This design was run with a modified .lib file in place of the original IHP SG13G2 PDK's. Gate delays, capacitances and power were changed (see the excerpt below), so these are not the results of the original IHP SG13G2. The PDK's .lef, .gds and wire RC files are unchanged.

**src/rtl/axi_write_master_pkg.sv**
```systemverilog
// Shared definitions for the single-beat AXI write master and its sort-controller client.
// Holds the FSM state encoding and the write-response codes.
package axi_write_master_pkg;

    // FSM encoding; all four codes are used, but the FSM still returns any
    // unknown value to idle.
    localparam logic [1:0] ST_IDLE   = 2'd0;
    localparam logic [1:0] ST_SEND   = 2'd1;
    localparam logic [1:0] ST_WAIT_B = 2'd2;
    localparam logic [1:0] ST_RESP   = 2'd3;

    // Write-response codes as seen by the sort controller.
    localparam logic RESP_OK  = 1'b1;
    localparam logic RESP_ERR = 1'b0;

endpackage

```
**src/rtl/wr_timeout_counter.sv**
```systemverilog
// Per-transaction cycle counter for the AXI write master.
//   clk, rst_n : clock, asynchronous active-low reset
//   clear_i    : restart the count at zero (start of a transaction)
//   enable_i   : count this cycle (transaction in flight)
//   expired_o  : high in the enabled cycle that brings the count up to TIMEOUT_CYCLES
// TIMEOUT_CYCLES must be at least 1.
module wr_timeout_counter #(
    parameter int unsigned TIMEOUT_CYCLES = 255
) (
    input  logic clk,
    input  logic rst_n,
    input  logic clear_i,
    input  logic enable_i,
    output logic expired_o
);

    localparam int unsigned CNT_WDTH = $clog2(TIMEOUT_CYCLES + 1);
    localparam logic [CNT_WDTH-1:0] CNT_MAX  = CNT_WDTH'(TIMEOUT_CYCLES);
    localparam logic [CNT_WDTH-1:0] CNT_LAST = CNT_WDTH'(TIMEOUT_CYCLES - 1);

    logic [CNT_WDTH-1:0] count_q, count_d;

    // Expiry is flagged in the cycle whose increment reaches the limit, so the
    // owner leaves after exactly TIMEOUT_CYCLES counted cycles.
    always_comb begin
        expired_o = enable_i && (count_q >= CNT_LAST);
    end

    always_comb begin
        count_d = count_q;
        if (clear_i) begin
            count_d = '0;
        end else if (enable_i && (count_q != CNT_MAX)) begin
            count_d = count_q + 1'b1;
        end
    end

    always_ff @(posedge clk or negedge rst_n) begin
        if (!rst_n) begin
            count_q <= '0;
        end else begin
            count_q <= count_d;
        end
    end

endmodule

```
**src/rtl/axi_write_master.sv**
```systemverilog
// Single-beat AXI write master: takes one address/data pair from the sort
// controller, drives the AW and W channels, waits for B, and reports the result.
//   clk, rst_n                     : clock, asynchronous active-low reset
//   start_i, wr_addr_i, wr_data_i  : request; address/data latched when start is accepted
//   done_o                         : one-cycle completion pulse (OK, error or timeout)
//   b_resp_o, timed_out_o          : result of the last transaction, held until next start
//   busy_o                         : high whenever not idle
//   aw_* / w_* / b_*               : AXI write address, data and response channels
module axi_write_master
    import axi_write_master_pkg::*;
#(
    parameter int unsigned ADDR_WDTH      = 4,
    parameter int unsigned DATA_WDTH      = 32,
    parameter int unsigned RESP_WDTH      = 1,
    parameter int unsigned TIMEOUT_CYCLES = 255
) (
    input  logic                 clk,
    input  logic                 rst_n,
    input  logic                 start_i,
    input  logic [ADDR_WDTH-1:0] wr_addr_i,
    input  logic [DATA_WDTH-1:0] wr_data_i,
    output logic                 done_o,
    output logic [RESP_WDTH-1:0] b_resp_o,
    output logic                 timed_out_o,
    output logic                 busy_o,
    output logic                 aw_valid_o,
    input  logic                 aw_ready_i,
    output logic [ADDR_WDTH-1:0] aw_addr_o,
    output logic                 w_valid_o,
    input  logic                 w_ready_i,
    output logic [DATA_WDTH-1:0] w_data_o,
    input  logic                 b_valid_i,
    output logic                 b_ready_o,
    input  logic [RESP_WDTH-1:0] b_resp_in_i
);

    logic [1:0]           state_q, state_d;
    logic [ADDR_WDTH-1:0] aw_addr_q, aw_addr_d;
    logic [DATA_WDTH-1:0] w_data_q, w_data_d;
    logic                 aw_done_q, aw_done_d;
    logic                 w_done_q, w_done_d;
    logic [RESP_WDTH-1:0] b_resp_q, b_resp_d;
    logic                 timed_out_q, timed_out_d;

    logic                 aw_hs, w_hs;
    logic                 cnt_clear, cnt_enable, cnt_expired;

    // Channel controls are decoded straight from state and the done flags.
    always_comb begin
        busy_o      = (state_q != ST_IDLE);
        aw_valid_o  = (state_q == ST_SEND) && !aw_done_q;
        w_valid_o   = (state_q == ST_SEND) && !w_done_q;
        b_ready_o   = (state_q == ST_WAIT_B);
        done_o      = (state_q == ST_RESP);
        aw_addr_o   = aw_addr_q;
        w_data_o    = w_data_q;
        b_resp_o    = b_resp_q;
        timed_out_o = timed_out_q;
        aw_hs       = aw_valid_o && aw_ready_i;
        w_hs        = w_valid_o && w_ready_i;
        cnt_clear   = (state_q == ST_IDLE) && start_i;
        cnt_enable  = (state_q == ST_SEND) || (state_q == ST_WAIT_B);
    end

    wr_timeout_counter #(
        .TIMEOUT_CYCLES(TIMEOUT_CYCLES)
    ) u_timeout (
        .clk      (clk),
        .rst_n    (rst_n),
        .clear_i  (cnt_clear),
        .enable_i (cnt_enable),
        .expired_o(cnt_expired)
    );

    always_comb begin
        state_d     = state_q;
        aw_addr_d   = aw_addr_q;
        w_data_d    = w_data_q;
        aw_done_d   = aw_done_q;
        w_done_d    = w_done_q;
        b_resp_d    = b_resp_q;
        timed_out_d = timed_out_q;

        case (state_q)
            ST_IDLE: begin
                if (start_i) begin
                    aw_addr_d   = wr_addr_i;
                    w_data_d    = wr_data_i;
                    aw_done_d   = 1'b0;
                    w_done_d    = 1'b0;
                    b_resp_d    = '0;
                    timed_out_d = 1'b0;
                    state_d     = ST_SEND;
                end
            end
            ST_SEND: begin
                aw_done_d = aw_done_q || aw_hs;
                w_done_d  = w_done_q || w_hs;
                // Finishing the address/data phase on the expiry cycle is not a
                // completed transaction, so the timeout wins here.
                if (cnt_expired) begin
                    b_resp_d    = {RESP_WDTH{RESP_ERR}};
                    timed_out_d = 1'b1;
                    state_d     = ST_RESP;
                end else if (aw_done_d && w_done_d) begin
                    state_d = ST_WAIT_B;
                end
            end
            ST_WAIT_B: begin
                // A response arriving on the expiry cycle still counts as normal.
                if (b_valid_i) begin
                    b_resp_d = b_resp_in_i;
                    state_d  = ST_RESP;
                end else if (cnt_expired) begin
                    b_resp_d    = {RESP_WDTH{RESP_ERR}};
                    timed_out_d = 1'b1;
                    state_d     = ST_RESP;
                end
            end
            ST_RESP: begin
                state_d = ST_IDLE;
            end
            default: begin
                state_d = ST_IDLE;
            end
        endcase
    end

    always_ff @(posedge clk or negedge rst_n) begin
        if (!rst_n) begin
            state_q     <= ST_IDLE;
            aw_addr_q   <= '0;
            w_data_q    <= '0;
            aw_done_q   <= 1'b0;
            w_done_q    <= 1'b0;
            b_resp_q    <= '0;
            timed_out_q <= 1'b0;
        end else begin
            state_q     <= state_d;
            aw_addr_q   <= aw_addr_d;
            w_data_q    <= w_data_d;
            aw_done_q   <= aw_done_d;
            w_done_q    <= w_done_d;
            b_resp_q    <= b_resp_d;
            timed_out_q <= timed_out_d;
        end
    end

endmodule

```
**config.mk**
```make
export PLATFORM = ihp-sg13g2
export DESIGN_NAME = axi_write_master
export DESIGN_NICKNAME = d
export VERILOG_FILES = /design/src/rtl/axi_write_master_pkg.sv /design/src/rtl/wr_timeout_counter.sv /design/src/rtl/axi_write_master.sv
export SDC_FILE = /design/constraint.sdc
export NUM_CORES = 1
export LEC_CHECK = 0
export ABC_AREA = 1
export BUFFER_PORTS_ARGS = -buffer_cell sg13g2_buf_1
export CAP_MARGIN = 20
export CORE_MARGIN = 20
export CORE_UTILIZATION = 50
export DETAILED_ROUTE_END_ITERATION = 10
export GPL_TIMING_DRIVEN = 1
export LIB_FILES = /design/modified/sg13g2_stdcell_typ_1p20V_25C.lib
export PLACE_DENSITY = 0.93
export SKIP_LAST_GASP = 1
export SLEW_MARGIN = 25
export SYNTH_ARGS = -nofsm -noshare
export SYNTH_HDL_FRONTEND = slang
export SYNTH_SLANG_ARGS = --single-unit
```
**constraint.sdc**
```tcl
create_clock -name clk -period 1.5 [get_ports clk]
set_input_delay 0.075 -clock clk [delete_from_list [all_inputs] [get_ports clk]]
set_output_delay 0.075 -clock clk [all_outputs]
set_load 0.05 [all_outputs]
```
**ihp-sg13g2_excerpts/config.mk**
```make
# Some lines of ihp-sg13g2/config.mk
# The design's config.mk overrides what is set with ?=.
export DONT_USE_CELLS += \
sg13g2_lgcp_1 \
sg13g2_sighold \
sg13g2_slgcp_1 \
sg13g2_dfrbp_2
export IO_PLACER_V ?= Metal2
export IO_PLACER_H ?= Metal3
export CORE_MARGIN ?= 17.5
export PLACE_DENSITY ?= 0.65
export MIN_ROUTING_LAYER    ?= Metal2
export MAX_ROUTING_LAYER    ?= Metal5
```
**ihp-sg13g2_excerpts/tech.lef**
```lef
# Some lines of ihp-sg13g2/lef/sg13g2_tech.lef
LAYER Metal2
  TYPE ROUTING ;
  DIRECTION VERTICAL ;
  PITCH 0.48 ;
  WIDTH 0.20 ;
END Metal2
LAYER Metal3
  TYPE ROUTING ;
  DIRECTION HORIZONTAL ;
  PITCH 0.42 ;
  WIDTH 0.20 ;
END Metal3
LAYER Metal4
  TYPE ROUTING ;
  DIRECTION VERTICAL ;
  PITCH 0.48 ;
  WIDTH 0.20 ;
END Metal4
LAYER Metal5
  TYPE ROUTING ;
  DIRECTION HORIZONTAL ;
  PITCH 0.42 ;
  WIDTH 0.20 ;
END Metal5
# Some lines of ihp-sg13g2/lef/sg13g2_stdcell.lef
SITE CoreSite
  CLASS CORE ;
  SIZE 0.48 BY 3.78 ;
END CoreSite
```
**ihp-sg13g2_excerpts/setRC.tcl**
```tcl
# Some lines of ihp-sg13g2/setRC.tcl
# kohm/um and pF/um, for estimates until the routed wires are extracted.
set_layer_rc -layer Metal2 -resistance 2.53519E-03 -capacitance 1.69121E-04
set_layer_rc -layer Metal3 -resistance 1.54329E-03 -capacitance 1.82832E-04
set_layer_rc -layer Metal4 -resistance 6.31424E-04 -capacitance 1.66454E-04
set_layer_rc -layer Metal5 -resistance 6.84051E-04 -capacitance 8.57431E-05
set_wire_rc -signal -resistance 2.07259E-03 -capacitance 1.73072E-04
set_wire_rc -clock -resistance 2.48603E-03 -capacitance 1.44812E-04
```
**ihp-sg13g2_excerpts/modified/cells.lib**
```liberty
/* modified .lib: these are not the original PDK's values */
/* An excerpt, not the whole library; the values are the modified ones that the flow read. It holds,
   for a selection of cell families, the type with the most total area after synthesis of the first
   run. It also covers part of the worst setup path after synthesis of the first run. Some of that
   path's arcs have their delay table, with only the index points near the path's slews and loads.
   The other tables are samples, cut to their first index points. Other cells, attributes and tables
   are omitted. */
/* /design/modified/sg13g2_stdcell_typ_1p20V_25C.lib (modified) */
library (sg13g2_stdcell_typ_1p20V_25C) {
  delay_model : table_lookup;
  capacitive_load_unit (1,pf);
  leakage_power_unit : "1pW";
  time_unit : "1ns";
  voltage_unit : "1V";
  nom_voltage : 1.2;
  power_lut_template (POWER_7x7ds1) {
    variable_1 : input_transition_time;
    variable_2 : total_output_net_capacitance;
  }
  lu_table_template (TIMING_DELAY_7x7ds1) {
    variable_1 : input_net_transition;
    variable_2 : total_output_net_capacitance;
  }
  power_lut_template (passive_POWER_7x1ds1) {
    variable_1 : input_transition_time;
  }
  cell (sg13g2_a21oi_1) {
    area : 9.072;
    cell_leakage_power : 113.332;
    pin (Y) {
      direction : "output";
      function : "!((A1*A2)+B1)";
      timing () {
        related_pin : "A1";
        timing_sense : negative_unate;
        timing_type : combinational;
        cell_rise (TIMING_DELAY_7x7ds1) {
          index_1 ("0.0186, 0.0966, 0.174");
          index_2 ("0.001, 0.0234, 0.039");
          values ( \
            "0.064267, 0.244823, 0.368168", \
            "0.0995275, 0.289292, 0.413218", \
            "0.118829, 0.326679, 0.452182" \
          );
        }
      }
    }
    pin (A1) {
      direction : "input";
      capacitance : 0.00370712;
      rise_capacitance : 0.00367268;
      fall_capacitance : 0.00374156;
    }
    pin (A2) {
      direction : "input";
      capacitance : 0.00375087;
      rise_capacitance : 0.00380786;
      fall_capacitance : 0.00369389;
    }
    pin (B1) {
      direction : "input";
      capacitance : 0.0035403;
      rise_capacitance : 0.00362702;
      fall_capacitance : 0.00345358;
    }
  }
  cell (sg13g2_buf_4) {
    area : 14.5152;
    pin (X) {
      direction : "output";
      function : "A";
      timing () {
        related_pin : "A";
        timing_sense : positive_unate;
        timing_type : combinational;
        cell_fall (TIMING_DELAY_7x7ds1) {
          index_1 ("0.0186, 0.0966, 0.174");
          index_2 ("0.001, 0.0936");
          values ( \
            "0.0930425, 0.188703", \
            "0.148769, 0.245932", \
            "0.185542, 0.285813" \
          );
        }
      }
    }
    pin (A) {
      direction : "input";
      capacitance : 0.00348002;
      rise_capacitance : 0.00362765;
      fall_capacitance : 0.0033324;
    }
  }
  cell (sg13g2_buf_8) {
    area : 23.5872;
    cell_leakage_power : 561.079;
    pin (X) {
      direction : "output";
      function : "A";
    }
    pin (A) {
      direction : "input";
      capacitance : 0.00805183;
      rise_capacitance : 0.00818632;
      fall_capacitance : 0.00791736;
    }
  }
  cell (sg13g2_dfrbpq_1) {
    area : 48.9888;
    cell_leakage_power : 704.512;
    pin (Q) {
      direction : "output";
      function : "IQ";
      timing () {
        related_pin : "CLK";
        timing_sense : non_unate;
        timing_type : rising_edge;
        cell_rise (TIMING_DELAY_7x7ds1) {
          index_1 ("0.0186, 0.0966");
          index_2 ("0.001, 0.0234");
          values ( \
            "0.203206, 0.288023", \
            "0.252048, 0.337613" \
          );
        }
      }
    }
    pin (CLK) {
      direction : "input";
      capacitance : 0.00354519;
      rise_capacitance : 0.00380077;
      fall_capacitance : 0.00324701;
      internal_power () {
        rise_power (passive_POWER_7x1ds1) {
          index_1 ("0.0186, 0.0966");
          values ( \
            "0.0111573, 0.0107671" \
          );
        }
      }
    }
    pin (D) {
      direction : "input";
      capacitance : 0.00181711;
      rise_capacitance : 0.0018042;
      fall_capacitance : 0.00183004;
    }
    pin (RESET_B) {
      direction : "input";
      capacitance : 0.00651092;
      rise_capacitance : 0.00652364;
      fall_capacitance : 0.00650033;
    }
    ff (IQ,IQN) {
      clear : "RESET_B'";
      clocked_on : "CLK";
      next_state : "D";
    }
  }
  cell (sg13g2_inv_1) {
    area : 5.4432;
    cell_leakage_power : 72.4537;
    pin (Y) {
      direction : "output";
      function : "!(A)";
      timing () {
        related_pin : "A";
        timing_sense : negative_unate;
        timing_type : combinational;
        cell_fall (TIMING_DELAY_7x7ds1) {
          index_1 ("0.0186, 0.0966, 0.174");
          index_2 ("0.001, 0.0234");
          values ( \
            "0.019685, 0.0714267", \
            "0.0392874, 0.116671", \
            "0.0499027, 0.150376" \
          );
        }
      }
    }
    pin (A) {
      direction : "input";
      capacitance : 0.00306817;
      rise_capacitance : 0.00312354;
      fall_capacitance : 0.00301281;
    }
  }
  cell (sg13g2_mux2_1) {
    area : 18.144;
    cell_leakage_power : 270.973;
    pin (X) {
      direction : "output";
      function : "(!S*A0)+(S*A1)";
      timing () {
        related_pin : "A0";
        timing_sense : positive_unate;
        timing_type : combinational;
        cell_rise (TIMING_DELAY_7x7ds1) {
          index_1 ("0.0186, 0.0966");
          index_2 ("0.001, 0.0234, 0.039");
          values ( \
            "0.110423, 0.209128, 0.27117", \
            "0.16006, 0.25923, 0.321407" \
          );
        }
      }
      internal_power () {
        related_pin : "S";
        rise_power (POWER_7x7ds1) {
          index_1 ("0.0186, 0.0966");
          index_2 ("0.001, 0.0234");
          values ( \
            "0.008986, 0.0093628", \
            "0.00889558, 0.00925326" \
          );
        }
      }
    }
    pin (A0) {
      direction : "input";
      capacitance : 0.00258591;
      rise_capacitance : 0.0026254;
      fall_capacitance : 0.00254641;
    }
    pin (A1) {
      direction : "input";
      capacitance : 0.00268269;
      rise_capacitance : 0.00272202;
      fall_capacitance : 0.00264336;
    }
    pin (S) {
      direction : "input";
      capacitance : 0.00469679;
      rise_capacitance : 0.00473983;
      fall_capacitance : 0.00465375;
    }
  }
  cell (sg13g2_nand2_1) {
    area : 7.2576;
    cell_leakage_power : 82.8705;
    pin (Y) {
      direction : "output";
      function : "!(A*B)";
      timing () {
        related_pin : "A";
        timing_sense : negative_unate;
        timing_type : combinational;
        cell_rise (TIMING_DELAY_7x7ds1) {
          index_1 ("0.0186, 0.0966");
          index_2 ("0.001, 0.0234, 0.039");
          values ( \
            "0.0345314, 0.132028, 0.197746", \
            "0.0664325, 0.19686, 0.264922" \
          );
        }
      }
    }
    pin (A) {
      direction : "input";
      capacitance : 0.00375171;
      rise_capacitance : 0.00380593;
      fall_capacitance : 0.00369749;
    }
    pin (B) {
      direction : "input";
      capacitance : 0.00387156;
      rise_capacitance : 0.00402484;
      fall_capacitance : 0.00371826;
    }
  }
  cell (sg13g2_nor2_1) {
    area : 7.2576;
    cell_leakage_power : 69.6557;
    pin (Y) {
      direction : "output";
      function : "!(A+B)";
      timing () {
        related_pin : "B";
        timing_sense : negative_unate;
        timing_type : combinational;
        cell_rise (TIMING_DELAY_7x7ds1) {
          index_1 ("0.0186, 0.0966");
          index_2 ("0.039, 0.0648");
          values ( \
            "0.276035, 0.434616", \
            "0.313918, 0.473109" \
          );
        }
      }
      internal_power () {
        related_pin : "B";
        rise_power (POWER_7x7ds1) {
          index_1 ("0.0186, 0.0966");
          index_2 ("0.001, 0.0234, 0.039");
          values ( \
            "0.00208262, 0.00247215, 0.00247449", \
            "0.00200484, 0.002236, 0.00226911" \
          );
        }
      }
    }
    pin (A) {
      direction : "input";
      capacitance : 0.00349678;
      rise_capacitance : 0.00346401;
      fall_capacitance : 0.00352956;
    }
    pin (B) {
      direction : "input";
      capacitance : 0.00335692;
      rise_capacitance : 0.00344169;
      fall_capacitance : 0.00327214;
    }
  }
  cell (sg13g2_nor3_1) {
    area : 9.072;
    pin (Y) {
      direction : "output";
      function : "!(A+B+C)";
      timing () {
        related_pin : "C";
        timing_sense : negative_unate;
        timing_type : combinational;
        cell_rise (TIMING_DELAY_7x7ds1) {
          index_1 ("0.0186, 0.0966");
          index_2 ("0.001, 0.0234");
          values ( \
            "0.0588179, 0.273816", \
            "0.085523, 0.305292" \
          );
        }
      }
    }
    pin (A) {
      direction : "input";
      capacitance : 0.00346263;
      rise_capacitance : 0.00341565;
      fall_capacitance : 0.00350959;
    }
    pin (B) {
      direction : "input";
      capacitance : 0.0034756;
      rise_capacitance : 0.00346455;
      fall_capacitance : 0.00348666;
    }
    pin (C) {
      direction : "input";
      capacitance : 0.00333357;
      rise_capacitance : 0.00342261;
      fall_capacitance : 0.00324454;
    }
  }
  cell (sg13g2_o21ai_1) {
    area : 9.072;
    cell_leakage_power : 135.505;
    pin (Y) {
      direction : "output";
      function : "!((A1+A2)*B1)";
      timing () {
        related_pin : "A1";
        timing_sense : negative_unate;
        timing_type : combinational;
        cell_rise (TIMING_DELAY_7x7ds1) {
          index_1 ("0.0186, 0.0966, 0.174");
          index_2 ("0.001, 0.0234");
          values ( \
            "0.0815466, 0.272825", \
            "0.116325, 0.312359", \
            "0.138938, 0.346193" \
          );
        }
      }
    }
    pin (A1) {
      direction : "input";
      capacitance : 0.00310183;
      rise_capacitance : 0.00318705;
      fall_capacitance : 0.00301661;
    }
    pin (A2) {
      direction : "input";
      capacitance : 0.00307335;
      rise_capacitance : 0.00324534;
      fall_capacitance : 0.00290137;
    }
    pin (B1) {
      direction : "input";
      capacitance : 0.00295286;
      rise_capacitance : 0.00303565;
      fall_capacitance : 0.00287007;
    }
  }
}
```
Results with the modified .lib:
== Word level (Yosys, flattened, before mapping) ==
Cells that the tools add are included.
Storage, ports and cells
  register bits: 50
  input port bits: 43
  output and inout port bits: 43
  logic and storage cells: 58
Operators by class
  $add $sub $neg: 1
  $lt $le $gt $ge: 1
  equal/unequal tests: 8
  multiplexer cells: 17
  reductions and logical operators: 23
Operator list (count)
  8-bit two-way mux: 2
  2-bit two-way mux: 5
  8-bit by 1-bit adder with 8-bit output, second input constant: 1
  8-bit greater-or-equal comparator, second input constant: 1
  1-bit logical AND: 8
  8-bit != test, second input constant: 1
  2-bit one-hot mux with 4 select lines: 1
  3-bit by 2-bit != test with 1-bit output, second input constant: 2
  1-bit one-hot mux with 3 select lines: 2
  2-bit AND reduction: 3
  3-bit AND reduction: 2
  2-bit nonzero test: 3
  1-bit two-way mux: 5
  2-bit equality test, second input constant: 2
  2-bit != test, second input constant: 2
  1-bit one-hot mux with 2 select lines: 2
  1-bit logical OR: 3
  3-bit nonzero test: 1
  2-bit by 1-bit equality test with 1-bit output, second input constant: 1
  1-bit zero test: 2
  2-bit zero test: 1

== Depth between registers and ports, before layout ==
Gate-level depths: netlist of the first run.
  word-level depth: 8
  depth in mapped cells: 9
  mapped depth without buffers: 9

== Hierarchy ==
From an unflattened synthesis of the first run, not the netlist that was laid out.
Unflattened totals
  cell total of the unflattened synthesis: 195
  area, all modules: 4015.2 um2
By module, submodules not included
  axi_write_master: instances 1, cells each 124, area an instance 3119.0 um2, sequential area each 2057.5 um2
  wr_timeout_counter: instances 1, cells each 71, area an instance 896.3 um2, sequential area each 391.9 um2

== Least setup slack after synthesis of the first run ==
OpenSTA, ideal clock, no wires.
  path type: reg2reg
  start: register state_q[1]
  end: register b_resp_q, in the netlist b_resp_o
  setup time: 156 ps
  arrival time: 1372 ps
  required time: 1344 ps
  slack: -28 ps
  cell stages (with the launch flop): 9
  path buffers: 1
  period minus slack after synthesis: 1528 ps
  cell sequence: dfrbpq_1 > inv_1 > nor2_1 > nor2_1 > buf_4 > nor3_1 > nor3_1 > nor3_1 > inv_1
Between the ends
  cells in the longest elaborated chain, start to end: 6
  elaborated cells between the ends (all ways): 11
  those cells by class: eq/ne (3); mux (3); reduce/logical (5)
RTL lines
  start, declared: line axi_write_master.sv:37  | logic [1:0] state_q, state_d;
  start signal, assigned: line axi_write_master.sv:139  | state_q <= state_d;
  2-bit equality test (*)
  net b_ready_o: line axi_write_master.sv:33  | output logic b_ready_o,
  1-bit logical OR: line axi_write_master.sv:62  | cnt_enable = (state_q == ST_SEND) || (state_q == ST_WAIT_B);
  1-bit logical AND: line wr_timeout_counter.sv:26  | expired_o = enable_i && (count_q >= CNT_LAST);
  1-bit two-way mux (2 in a row)
  1-bit one-hot mux with 3 select lines: line axi_write_master.sv:84  | case (state_q)
  end signal, assigned: line axi_write_master.sv:144  | b_resp_q <= b_resp_d;
  end, declared: line axi_write_master.sv:42  | logic [RESP_WDTH-1:0] b_resp_q, b_resp_d;
Mark *: on every way through the listed nets, which the timed path passes. The rest lies on a longest branch.
A chain may end at the register's enable or synchronous reset.

== Worst setup path after layout of the first run ==
  start: register u_timeout.count_q[3]
  end: register u_timeout.count_q[4]
Between the ends
  cells in the longest elaborated chain, start to end: 3
  elaborated cells between the ends (all ways): 6
  those cells by class: add/sub (1); eq/ne (1); mux (2); reduce/logical (2)
RTL lines
  start, declared: line wr_timeout_counter.sv:21  | logic [CNT_WDTH-1:0] count_q, count_d;
  start signal, assigned: line wr_timeout_counter.sv:42  | count_q <= count_d;
  8-bit by 1-bit adder with 8-bit output / 8-bit != test (equally long branches): line wr_timeout_counter.sv:34, wr_timeout_counter.sv:33
  8-bit two-way mux / 1-bit logical AND (equally long branches): line wr_timeout_counter.sv:33  | end else if (enable_i && (count_q != CNT_MAX)) begin
  8-bit two-way mux / 2-bit nonzero test (equally long branches)
Several ways; a longest one is shown, not always the timed one. The select of a mux whose other input is x is not followed.

== The excerpt's cells in the synthesized netlist of the first run ==
Cells by type
  dfrbpq_1: count 50, total area 2449.4 um2
  mux2_1: count 36, total area 653.2 um2
  nor2_1: count 36, total area 261.3 um2
  nor3_1: count 19, total area 172.4 um2
  inv_1: count 22, total area 119.8 um2
  buf_8: count 3, total area 70.8 um2
  a21oi_1: count 5, total area 45.4 um2
  nand2_1: count 4, total area 29.0 um2
  buf_4: count 1, total area 14.5 um2
  o21ai_1: count 1, total area 9.1 um2
  types not in the excerpt (8): count 19, total area 190.5 um2
  total: count 196, total area 4015.3 um2

== Cell delays on the worst setup path before layout of the first run ==
OpenSTA, ideal clock, no wires.
Launch
  path type: reg2reg
  launch clock arrival: 0.0000 ns
Arcs
  dfrbpq_1: pins CLK to Q, edge in and out rise to rise, input slew 0.0000 ns, load capacitance 0.0100 pF, arc delay 0.2258 ns, arrival at the output 0.2258 ns
  inv_1: pins A to Y, edge in and out rise to fall, input slew 0.0675 ns, load capacitance 0.0100 pF, arc delay 0.0594 ns, arrival at the output 0.2851 ns
  nor2_1: pins B to Y, edge in and out fall to rise, input slew 0.0450 ns, load capacitance 0.0573 pF, arc delay 0.4013 ns, arrival at the output 0.6864 ns
  nor2_1: pins A to Y, edge in and out rise to fall, input slew 0.5128 ns, load capacitance 0.0101 pF, arc delay 0.1772 ns, arrival at the output 0.8637 ns
  buf_4: pins A to X, edge in and out fall to fall, input slew 0.1324 ns, load capacitance 0.0346 pF, arc delay 0.2016 ns, arrival at the output 1.0652 ns
  nor3_1: pins A to Y, edge in and out fall to rise, input slew 0.0661 ns, load capacitance 0.0034 pF, arc delay 0.1219 ns, arrival at the output 1.1872 ns
  nor3_1: pins C to Y, edge in and out rise to fall, input slew 0.1017 ns, load capacitance 0.0032 pF, arc delay 0.0595 ns, arrival at the output 1.2466 ns
  nor3_1: pins C to Y, edge in and out fall to rise, input slew 0.0381 ns, load capacitance 0.0031 pF, arc delay 0.0860 ns, arrival at the output 1.3326 ns
  inv_1: pins A to Y, edge in and out rise to fall, input slew 0.0876 ns, load capacitance 0.0018 pF, arc delay 0.0398 ns, arrival at the output 1.3724 ns
At the end point
  arrival time: 1.3724 ns
  required time: 1.3444 ns
  slack: -0.0281 ns

Results with the modified .lib:
==> flow_summary.toml, run 1 <==
[outcome]
status = "completed"

[pwr]
p_int_mw = 3.61
power.density_nw_per_um2 = 1030
peakVddDrop_uv = 6090
power.leakage_nw = 183
p_sw_mw = 2.17
p_seq_share_pct = 50.0
power_frac_clock_pct = 9.8
power_switching_share_pct = 37.6
power_frac_comb_pct = 40.2

[routing]
wire_per_inst_um = 26.6
metal2_length_um = 5010
metal4_length_um = 237
post_drt_via_cell_ratio = 5.46
dr_wl_metal3_um = 4100
vias = 1918
ant_nets = 0
routed_wl_um = 9350
first_pass_iters = 4
drtIter0Drc = 84
drcViolationCount = 0

[clock_network]
cts_tree = "built"
htree_levels = 3
cts_made_buffers = 9
clock_sinks = 50
clk_pin_slew_ps = 90
clk_latency_ps = 370
clockBufferDepth = 2
cts_root_buffer = "buf_4"

[finish]
layout.cells.non_filler = 351
fill_cells = 289
fin_area_um2 = 5630
fin_nets = 390
area_growth_pct = 40.3
num_antenna_cells = 0
fin_util_pct = 75.9
drive_above_1_share_pct = 11.4

[critical_path]
critical_path_class = "reg -> reg"
reg2reg_slack_ps = 90
crit_path_start_kind = "flop"
critPathRequiredTime_ps = 1730
critPathMaxFanout = 7
worstPathArrival_ps = 1640
end_kind = "flop"

[timing]
clock_skew_ps = 8.76
relSlewSlack_pct = 85.3
worstMarginPinSlew_ps = 369
finalSetupViolCount = 0
fin_tns_setup_ps = 0
fin_crit_sh_pct = 94.0
drv_slew = 0
fmax_ghz = 0.710
drv_fanout = 0
period_minus_slack_ps = 1410
hold_violations = 0

[logic_synthesis]
muxShareOfSynthArea_pct = 16.3
yosysTopAreaCell = "dfrbpq_1"
synth_compound_area_share_pct = 1.36
synth-simple-area-share_pct = 15.1
synth_cells = 196
ys_ff_latch = 50
synth_comb_area_leader = "multiplexers"
yosys_warnings = 1
synth_commonest_cells = "dfrbpq_1, mux2_1, nor2_1, inv_1, nor3_1"
yosysSeqAreaShare_pct = 61.0
synth_flop_cell = "dfrbpq_1"
synth_area_per_cell_um2 = 20.5
syn_nets = 239
synth_xor_area_share_pct = 0
synth_top_area_share_pct = 61.0
yosysUniqueCellTypes = 18
synth_area_um2 = 4020
ys_top_cells_by_area = "dfrbpq_1, mux2_1, nor2_1"
synth_most_common_cell = "dfrbpq_1"

[floorplanning]
coreArea_um2 = 7420
ioPinCount = 86
die-area_um2 = 16800
num_rows = 22
floorplan.initialDensity_pct = 54.1
tap_cells = 0
die_w_um = 130
fp.dieH_um = 130

[global_routing]
grt_pass1_wl_um = 14500
grt_pass1_vias = 2015
grt_max_degree = 9
grt_antenna_before_repair = 0
grt.total_usage_pct = 7.79
overflow = 0

[place]
place.gp.congestion = 0.560
numPortBuffers = 85
placed_area_um2 = 4770
dp.cells = 297
dpl.hpwl_um = 6710

[min_path]
min_path_type = "in -> reg"

[flow_run]
maxCapViolCount = 0
[final cells by class]
class,instances,area (µm²),share of cell area [%]
Inverter,25,149,2.64
Multi-Input combinational cell,115,1320,23.5
Clock buffer,15,218,3.86
Sequential cell,50,2450,43.5
Timing Repair Buffer,146,1490,26.5
[state kept, by name, indices dropped and copies added, names as in the netlist]
register	flops
b_resp_o	1
state_q	2
u_timeout.count_q	8
timed_out_o	1
w_data_o	32
aw_done_q	1
w_done_q	1
aw_addr_o	4
[worst max-delay path, cell delays in order, from the launching register on]
cell and delay [ps]:
dfrbpq_1 310, inv_4 50, nor2_2 90, nand2_2 200, nor3_2 270, buf_1 190
nor3_1 50, nor2_1 70, nor2_1 50
[power groups by stage]
stage	sequential, mW	combinational (mW)	clock (mW)
final	2.89	2.32	0.567
after detailed placement	2.92	2.26	0
after CTS	2.88	2.30	0.574
after global routing	2.93	2.49	0.625
after floorplan	3.69	0.930	0
after global placement	2.90	2.19	0
[through the flow]
step / hold WS (ps) / power, mW / setup WS (ps)
finish: 42.1 / 5.78 / 90.6
global route: 29.2 / 6.04 / -21.6
CTS: 25.3 / 5.76 / 71.5
detailed placement: 354 / 5.17 / 113
global placement: 349 / 5.10 / 161
floorplan: 201 / 4.62 / 146
[worst paths after layout]
path | cells after the start | endpoint | start
max in group asynchronous | 4 | state_q[1]$_DFFE_PN0P_ | rst_n
hold reg to reg | 2 | u_timeout.count_q[7]$_DFFE_PN0P_ | u_timeout.count_q[7]$_DFFE_PN0P_
hold / removal | 4 | aw_done_q$_DFFE_PN0P_ | aw_ready_i
min in group asynchronous | 2 | w_data_o[9]$_DFFE_PN0P_ | rst_n
setup reg to reg | 8 | u_timeout.count_q[4]$_DFFE_PN0P_ | u_timeout.count_q[3]$_DFFE_PN0P_
setup / recovery | 8 | u_timeout.count_q[4]$_DFFE_PN0P_ | u_timeout.count_q[3]$_DFFE_PN0P_
[cell usage in the layout (no fill, tap or decap)]
cell / instances
dfrbpq_1: 50
mux2_1: 36
nor3_2: 1
dlygate4sd3_1: 37
nand3_1: 1
buf_2: 6
nor2_2: 6
inv_1: 22
nand2_2: 2
buf_4: 18
buf_1: 96
buf_8: 4
inv_2: 1
a21oi_1: 5
o21ai_1: 1
nor2_1: 33
nand2_1: 4
inv_4: 2
nor3_1: 19
nor2b_1: 7
[routing by layer]
metal	share of wire, %	vias up	GRT usage (%)
Metal4	2.5	0	0.249
Metal3	44	33	11.9
Metal2	54	902	20.2
Metal1	-	983	-
Metal5	0	-	0
[what timing repair did]
action,in CTS,in global routing
endpoints found under the hold margin,37,0
pin swaps,0,1
gates resized for setup,2,6
hold buffers,37,0
setup endpoints to repair,2,17
setup buffers,0,2
[logic make-up (layout without fill, tap and decap cells)]
logic type,Yosys count,after routing
multiplexers,36,36
AND/OR/NAND/NOR,73,73
buffers and inverters,31,186
AO/OA/AOI/OAI,6,6
flip-flops,50,50
Power figures use the tool's default switching activity.
==> inputs of run 2 (changes only) <==
--- a/config.mk
+++ b/config.mk
@@ -8,8 +8,10 @@
 export ABC_AREA = 1
 export BUFFER_PORTS_ARGS = -buffer_cell sg13g2_buf_1
 export CAP_MARGIN = 20
+export CELL_PAD_IN_SITES_DETAIL_PLACEMENT = 1
+export CELL_PAD_IN_SITES_GLOBAL_PLACEMENT = 1
 export CORE_MARGIN = 20
-export CORE_UTILIZATION = 50
+export CORE_UTILIZATION = 40
 export DETAILED_ROUTE_END_ITERATION = 10
 export GPL_TIMING_DRIVEN = 1
 export LIB_FILES = /design/modified/sg13g2_stdcell_typ_1p20V_25C.lib
Results with the modified .lib:
==> run 2 against run 1 <==
The flow now finishes with violations (negative setup slack). Wire length rose by 31%. Die area up 17%. Fmax shrank 6.5%. Critical path depth rose by 1. Critical path type unchanged. Largest power group unchanged.
==> flow_summary.toml, run 2 (synthesized netlist as in run 1, its figures left out) <==
[floorplanning]
tap_cells = 0
floorplan.initialDensity_pct = 42.6
num_rows = 25
coreArea_um2 = 9430
ioPinCount = 86
fp.dieH_um = 140
die-area_um2 = 19700
die_w_um = 140

[min_path]
min-delay-start = "b_resp_in_i"
min_path_type = "in -> reg"
worst_hold_path.num_cells = 4
worstHoldEndpoint = "b_resp_o$_DFFE_PN0P_"

[place]
numPortBuffers = 85
placed_area_um2 = 4860
dpl.hpwl_um = 7870
place.gp.congestion = 0.543
pre_cts_slack_ps = 58.7

[routing]
drcViolationCount = 0
vias = 2050
drtIter0Drc = 196
wire_per_inst_um = 34.0
first_pass_iters = 4
post_drt_via_cell_ratio = 5.69
ant_nets = 0
routed_wl_um = 12300

[critical_path]
critPathRequiredTime_ps = 1760
critical_path_class = "reg -> reg"
end_kind = "flop"
worstPathArrival_ps = 1770
cpPeakStageDelay_ps = 310
crit_path_start_kind = "flop"
crit_path_frequent_cell = "nor2_1"
reg2reg_slack_ps = -7
r2r_end = "u_timeout.count_q[4]$_DFFE_PN0P_"
rr_startpoint = "u_timeout.count_q[3]$_DFFE_PN0P_"
critPathMaxFanout = 4
critPathBufInv = 3
crit_slowest_cell = "dfrbpq_1"
crit_chain = "inv_4, nor2_2, nand2_2, nor3_2, buf_2, buf_1, nor3_1, nor2_1, nor2_1"
r2r_cells = 9
crit_family = "simple AND/OR/NAND/NOR gates"

[clock_network]
clockBufferDepth = 2
cts_tree = "built"
cts_made_buffers = 9
clock_sinks = 50
htree_levels = 3
clk_pin_slew_ps = 90
cts_root_buffer = "buf_4"
clk_latency_ps = 390

[finish]
multiInputGateArea_um2 = 1330
fill_cells = 601
num_antenna_cells = 0
register_area_um2 = 2450
final_common_cell = "buf_1"
fin_nets = 399
layout_common_cells = "buf_1, dfrbpq_1, mux2_1, dlygate4sd3_1, nor2_1"
area_growth_pct = 44.6
largest_reg_flops = 32
fin_area_um2 = 5800
drive_above_1_share_pct = 12.8
fin_util_pct = 61.5

[timing]
drv_slew = 0
fmax_ghz = 0.664
worstMarginPinSlew_ps = 389
clock_skew_ps = 8.42
relSlewSlack_pct = 84.5
grt_setup_unrepaired = "yes"
final.setup.worst_slack_ps = -7.02
period_minus_slack_ps = 1510
drv_fanout = 0
hold_violations = 0
fin_crit_sh_pct = 100
finalSetupViolCount = 1
fin_tns_setup_ps = -7.02

[outcome]
violations = "negative setup slack"
status = "complete, but fails checks"

[pwr]
p_seq_share_pct = 48.4
power_switching_share_pct = 39.5
peakVddDrop_uv = 7500
p_int_mw = 3.67
fin_total_pwr_mw = 6.07
power.density_nw_per_um2 = 1050
power.leakage_nw = 267
power_frac_comb_pct = 41.7
p_sw_mw = 2.39
power_frac_clock_pct = 10.0

[global_routing]
grt_pass1_wl_um = 17100
grt_max_degree = 9
grt_antenna_before_repair = 0
grt_pass1_vias = 2085
grt.total_usage_pct = 8.29
overflow = 0

[flow_run]
maxCapViolCount = 0
==> run 2: changes by cell type in the layout (fill, tap and decap cells not counted), sizes merged <==
| cell | before | now |
|---|---|---|
| buf | 124 | 134 |
| dlygate4sd3 | 37 | 36 |
==> run 2: what timing repair did <==
item                       CTS  global route
resized for setup            5             8
hold buffers                34             2
hold endpoints to repair    34             2
setup endpoints to repair    3            34
setup buffers                2            10
pin swaps                    1             4
==> run 2: worst max path at each step <==
stage	cells past startpoint	slack, ps	startpoint	to
after CTS	8	10	u_timeout.count_q[3]$_DFFE_PN0P_	u_timeout.count_q[2]$_DFFE_PN0P_
after detailed placement	9	60	state_q[0]$_DFFE_PN0P_	u_timeout.count_q[5]$_DFFE_PN0P_
after global placement	8	110	u_timeout.count_q[3]$_DFFE_PN0P_	u_timeout.count_q[6]$_DFFE_PN0P_
after floorplan	6	150	state_q[0]$_DFFE_PN0P_	aw_addr_o[0]$_DFFE_PN0P_
final	9	-7	u_timeout.count_q[3]$_DFFE_PN0P_	u_timeout.count_q[4]$_DFFE_PN0P_
after global routing	9	-90	state_q[1]$_DFFE_PN0P_	u_timeout.count_q[5]$_DFFE_PN0P_
==> run 2: through the flow <==
step,hold WS (ps),cells
after floorplan,201,196
after global placement,348,298
after detailed placement,354,298
after CTS,4.94,348
after global routing,2.32,360
final,11.6,360
==> run 2: power by group through the flow <==
stage	logic, mW	registers (mW)	clock network, mW
finish	2.53	2.93	0.604
global placement	2.25	2.91	0
floorplan	0.930	3.69	0
CTS	2.41	2.90	0.598
global route	2.68	2.98	0.662
detailed placement	2.34	2.94	0
==> run 2: cell type report <==
type	instances	area share, %
Timing Repair Buffer	155	28.4
Sequential cell	50	42.3
Inverter	25	2.56
Clock buffer	15	3.75
Multi-Input combinational cell	115	22.9
==> run 2: worst reg2reg max path, stage delays in order (launching register included) <==
cell and delay [ps]:
dfrbpq_1 310, inv_4 50, nor2_2 100, nand2_2 160, nor3_2 210, buf_2 230, buf_1 150, nor3_1 50
nor2_1 80, nor2_1 60
==> run 2: per-layer routing <==
layer	share of wire, %	wire length, µm	GRT usage [%]
Metal2	57	7030	23.3
Metal3	38	4630	11.0
Metal4	4.8	584	0.477
Metal5	0	0	0
==> inputs of run 3 (changes only) <==
--- a/config.mk
+++ b/config.mk
@@ -11,11 +11,11 @@
 export CELL_PAD_IN_SITES_DETAIL_PLACEMENT = 1
 export CELL_PAD_IN_SITES_GLOBAL_PLACEMENT = 1
 export CORE_MARGIN = 20
-export CORE_UTILIZATION = 40
+export CORE_UTILIZATION = 36
 export DETAILED_ROUTE_END_ITERATION = 10
 export GPL_TIMING_DRIVEN = 1
 export LIB_FILES = /design/modified/sg13g2_stdcell_typ_1p20V_25C.lib
-export PLACE_DENSITY = 0.93
+export PLACE_DENSITY = 0.89
 export SKIP_LAST_GASP = 1
 export SLEW_MARGIN = 25
 export SYNTH_ARGS = -nofsm -noshare
==> constraint.sdc (replaced) <==
create_clock -name clk -period 1.3 [get_ports clk]
set_input_delay 0.065 -clock clk [delete_from_list [all_inputs] [get_ports clk]]
set_output_delay 0.065 -clock clk [all_outputs]
set_load 0.05 [all_outputs]
Results with the modified .lib:
==> run 3 against run 2 <==
Sequential share of layout area decreased by 4.3 points. Critical path type unchanged. Clock power increased by 15%. Worst setup slack worse by 220 ps. Core utilization shrank 1.0 points. Register-to-register slack got worse by 220 ps. Global-route usage decreased by 1.6 points. Hold slack better by 7.8 ps. Die area increased by 7.9%. Critical path depth did not move. Wire length rose by 6.3%. The flow still finishes with violations (negative setup slack). Fmax fell by 1.6%. Via count up 7.5%.
==> flow_summary.toml, run 3 (synthesized netlist as in run 1, its figures left out) <==
[outcome]
status = "complete, but fails checks"
violations = "negative setup slack"

[critical_path]
worstPathArrival_ps = 1780
crit_chain = "inv_4, nor2_2, nand2_2, buf_2, o21ai_1, buf_1, nor3_2, nor2b_1, inv_1"
crit_path_start_kind = "flop"
critPathRequiredTime_ps = 1540
crit_end = "state_q[0]$_DFFE_PN0P_"
rr_startpoint = "u_timeout.count_q[4]$_DFFE_PN0P_"
crit_cells = 9
end_kind = "flop"
worstSetupStartpoint = "u_timeout.count_q[4]$_DFFE_PN0P_"
crit_family = "buffers and inverters"
reg2reg_slack_ps = -230
critical_path_class = "reg -> reg"
r2r_cells = 9
critPathMaxFanout = 3
r2r_end = "state_q[0]$_DFFE_PN0P_"
cpPeakStageDelay_ps = 290
crit_slowest_cell = "dfrbpq_2"
critPathBufInv = 4

[timing]
final.setup.worst_slack_ps = -232
grt_setup_unrepaired = "yes"
fin_crit_sh_pct = 118
period_minus_slack_ps = 1530
fmax_ghz = 0.653
drv_slew = 0
fin_tns_setup_ps = -2000
relSlewSlack_pct = 84.8
hold_slack_ps = 19.4
finalSetupViolCount = 36
hold_violations = 0
worstMarginPinSlew_ps = 380
clock_skew_ps = 16.6
drv_fanout = 0

[global_routing]
grt_max_degree = 9
grt.total_usage_pct = 6.74
grt_pass1_vias = 2143
grt_pass1_wl_um = 15700
overflow = 0
grt_antenna_before_repair = 0

[place]
numPortBuffers = 85
dp.cells = 315
place.gp.congestion = 0.553
pre_cts_slack_ps = -58.3
dpl.hpwl_um = 7490

[pwr]
power.density_nw_per_um2 = 1160
power.leakage_nw = 321
peakVddDrop_uv = 11600

[finish]
num_antenna_cells = 0
largest_reg_flops = 32
drive_above_1_share_pct = 24.3
layout.cells.non_filler = 387
fin_nets = 426
area_growth_pct = 61.6
layout_common_cells = "buf_1, dfrbpq_1, mux2_1, dlygate4sd3_1, nor2_1"
fill_cells = 671
final_common_cell = "buf_1"

[routing]
routed_wl_um = 13000
dr_wl_metal3_um = 4740
first_pass_iters = 4
drtIter0Drc = 183
metal4_length_um = 414
vias = 2204
metal2_length_um = 7870
ant_nets = 0
wire_per_inst_um = 33.6
drcViolationCount = 0
post_drt_via_cell_ratio = 5.70

[floorplanning]
ioPinCount = 86
die_w_um = 146
coreArea_um2 = 10700
num_rows = 27
fp.dieH_um = 146
die-area_um2 = 21200
floorplan.initialDensity_pct = 37.4
tap_cells = 0

[clock_network]
htree_levels = 3
cts_made_buffers = 9
cts_tree = "built"
clk_pin_slew_ps = 90
clk_latency_ps = 380
clock_sinks = 50
clockBufferDepth = 2
cts_root_buffer = "buf_4"

[flow_run]
maxCapViolCount = 0

[min_path]
min_path_type = "in -> reg"
run 3: changes by cell type in the layout (fill, tap and decap cells not counted), sizes merged:
cell,before,now
buf,134,161
run 3: repair_timing:
item / in CTS / in global routing
setup endpoints to repair: 49 / 52
pin swaps: 6 / 25
hold endpoints to repair: 35 / 1
hold buffers: 35 / 1
setup buffers: 6 / 17
gates resized for setup: 37 / 49
run 3: power breakdown:
group / switching, mW / total (mW) / internal [mW]
clock: 0.415 / 0.696 / 0.281
sequential: 0.312 / 3.40 / 3.09
combinational: 2.27 / 3.45 / 1.19
run 3: final cells by class:
type / count / area [µm²] / share of cell area, %
sequential: 50 / 2460 / 37.9
timing repair buffer: 182 / 2180 / 33.6
multi-input combinational: 115 / 1460 / 22.5
clock buffer: 15 / 218 / 3.36
inverter: 25 / 163 / 2.52
run 3: layer usage:
| layer | share of wire (%) | GRT usage (%) |
|---|---|---|
| Metal2 | 60 | 18.6 |
| Metal3 | 36 | 9.52 |
| Metal4 | 3.2 | 0 |
| Metal5 | 0 | 0 |
run 3: how the worst min path moves through the flow:
stage / startpoint / to / slack (ps) / cells after the start
detailed placement: wr_data_i[24] / w_data_o[24]$_DFFE_PN0P_ / 340 / 2
global route: aw_ready_i / aw_done_q$_DFFE_PN0P_ / 10 / 4
CTS: wr_addr_i[1] / aw_addr_o[1]$_DFFE_PN0P_ / 0.9 / 2
floorplan: rst_n / aw_addr_o[0]$_DFFE_PN0P_ / 190 / 0
finish: w_ready_i / w_done_q$_DFFE_PN0P_ / 20 / 3
global placement: wr_data_i[13] / w_data_o[13]$_DFFE_PN0P_ / 340 / 2
run 3: stage by stage:
step	total power, mW	utilization (%)	cell area (µm²)
2_1_floorplan	5.34	-	4020
3_3_place_gp	5.93	46.0	4940
3_5_place_dp	6.05	46.0	4940
4_1_cts	6.93	55.3	5930
5_1_grt	7.82	60.5	6490
6_report	7.54	60.5	6490
run 3: tightest hold or removal path: stages:
cell and delay (ps):
buf_1 100, a21oi_2 140, nor2_1 50
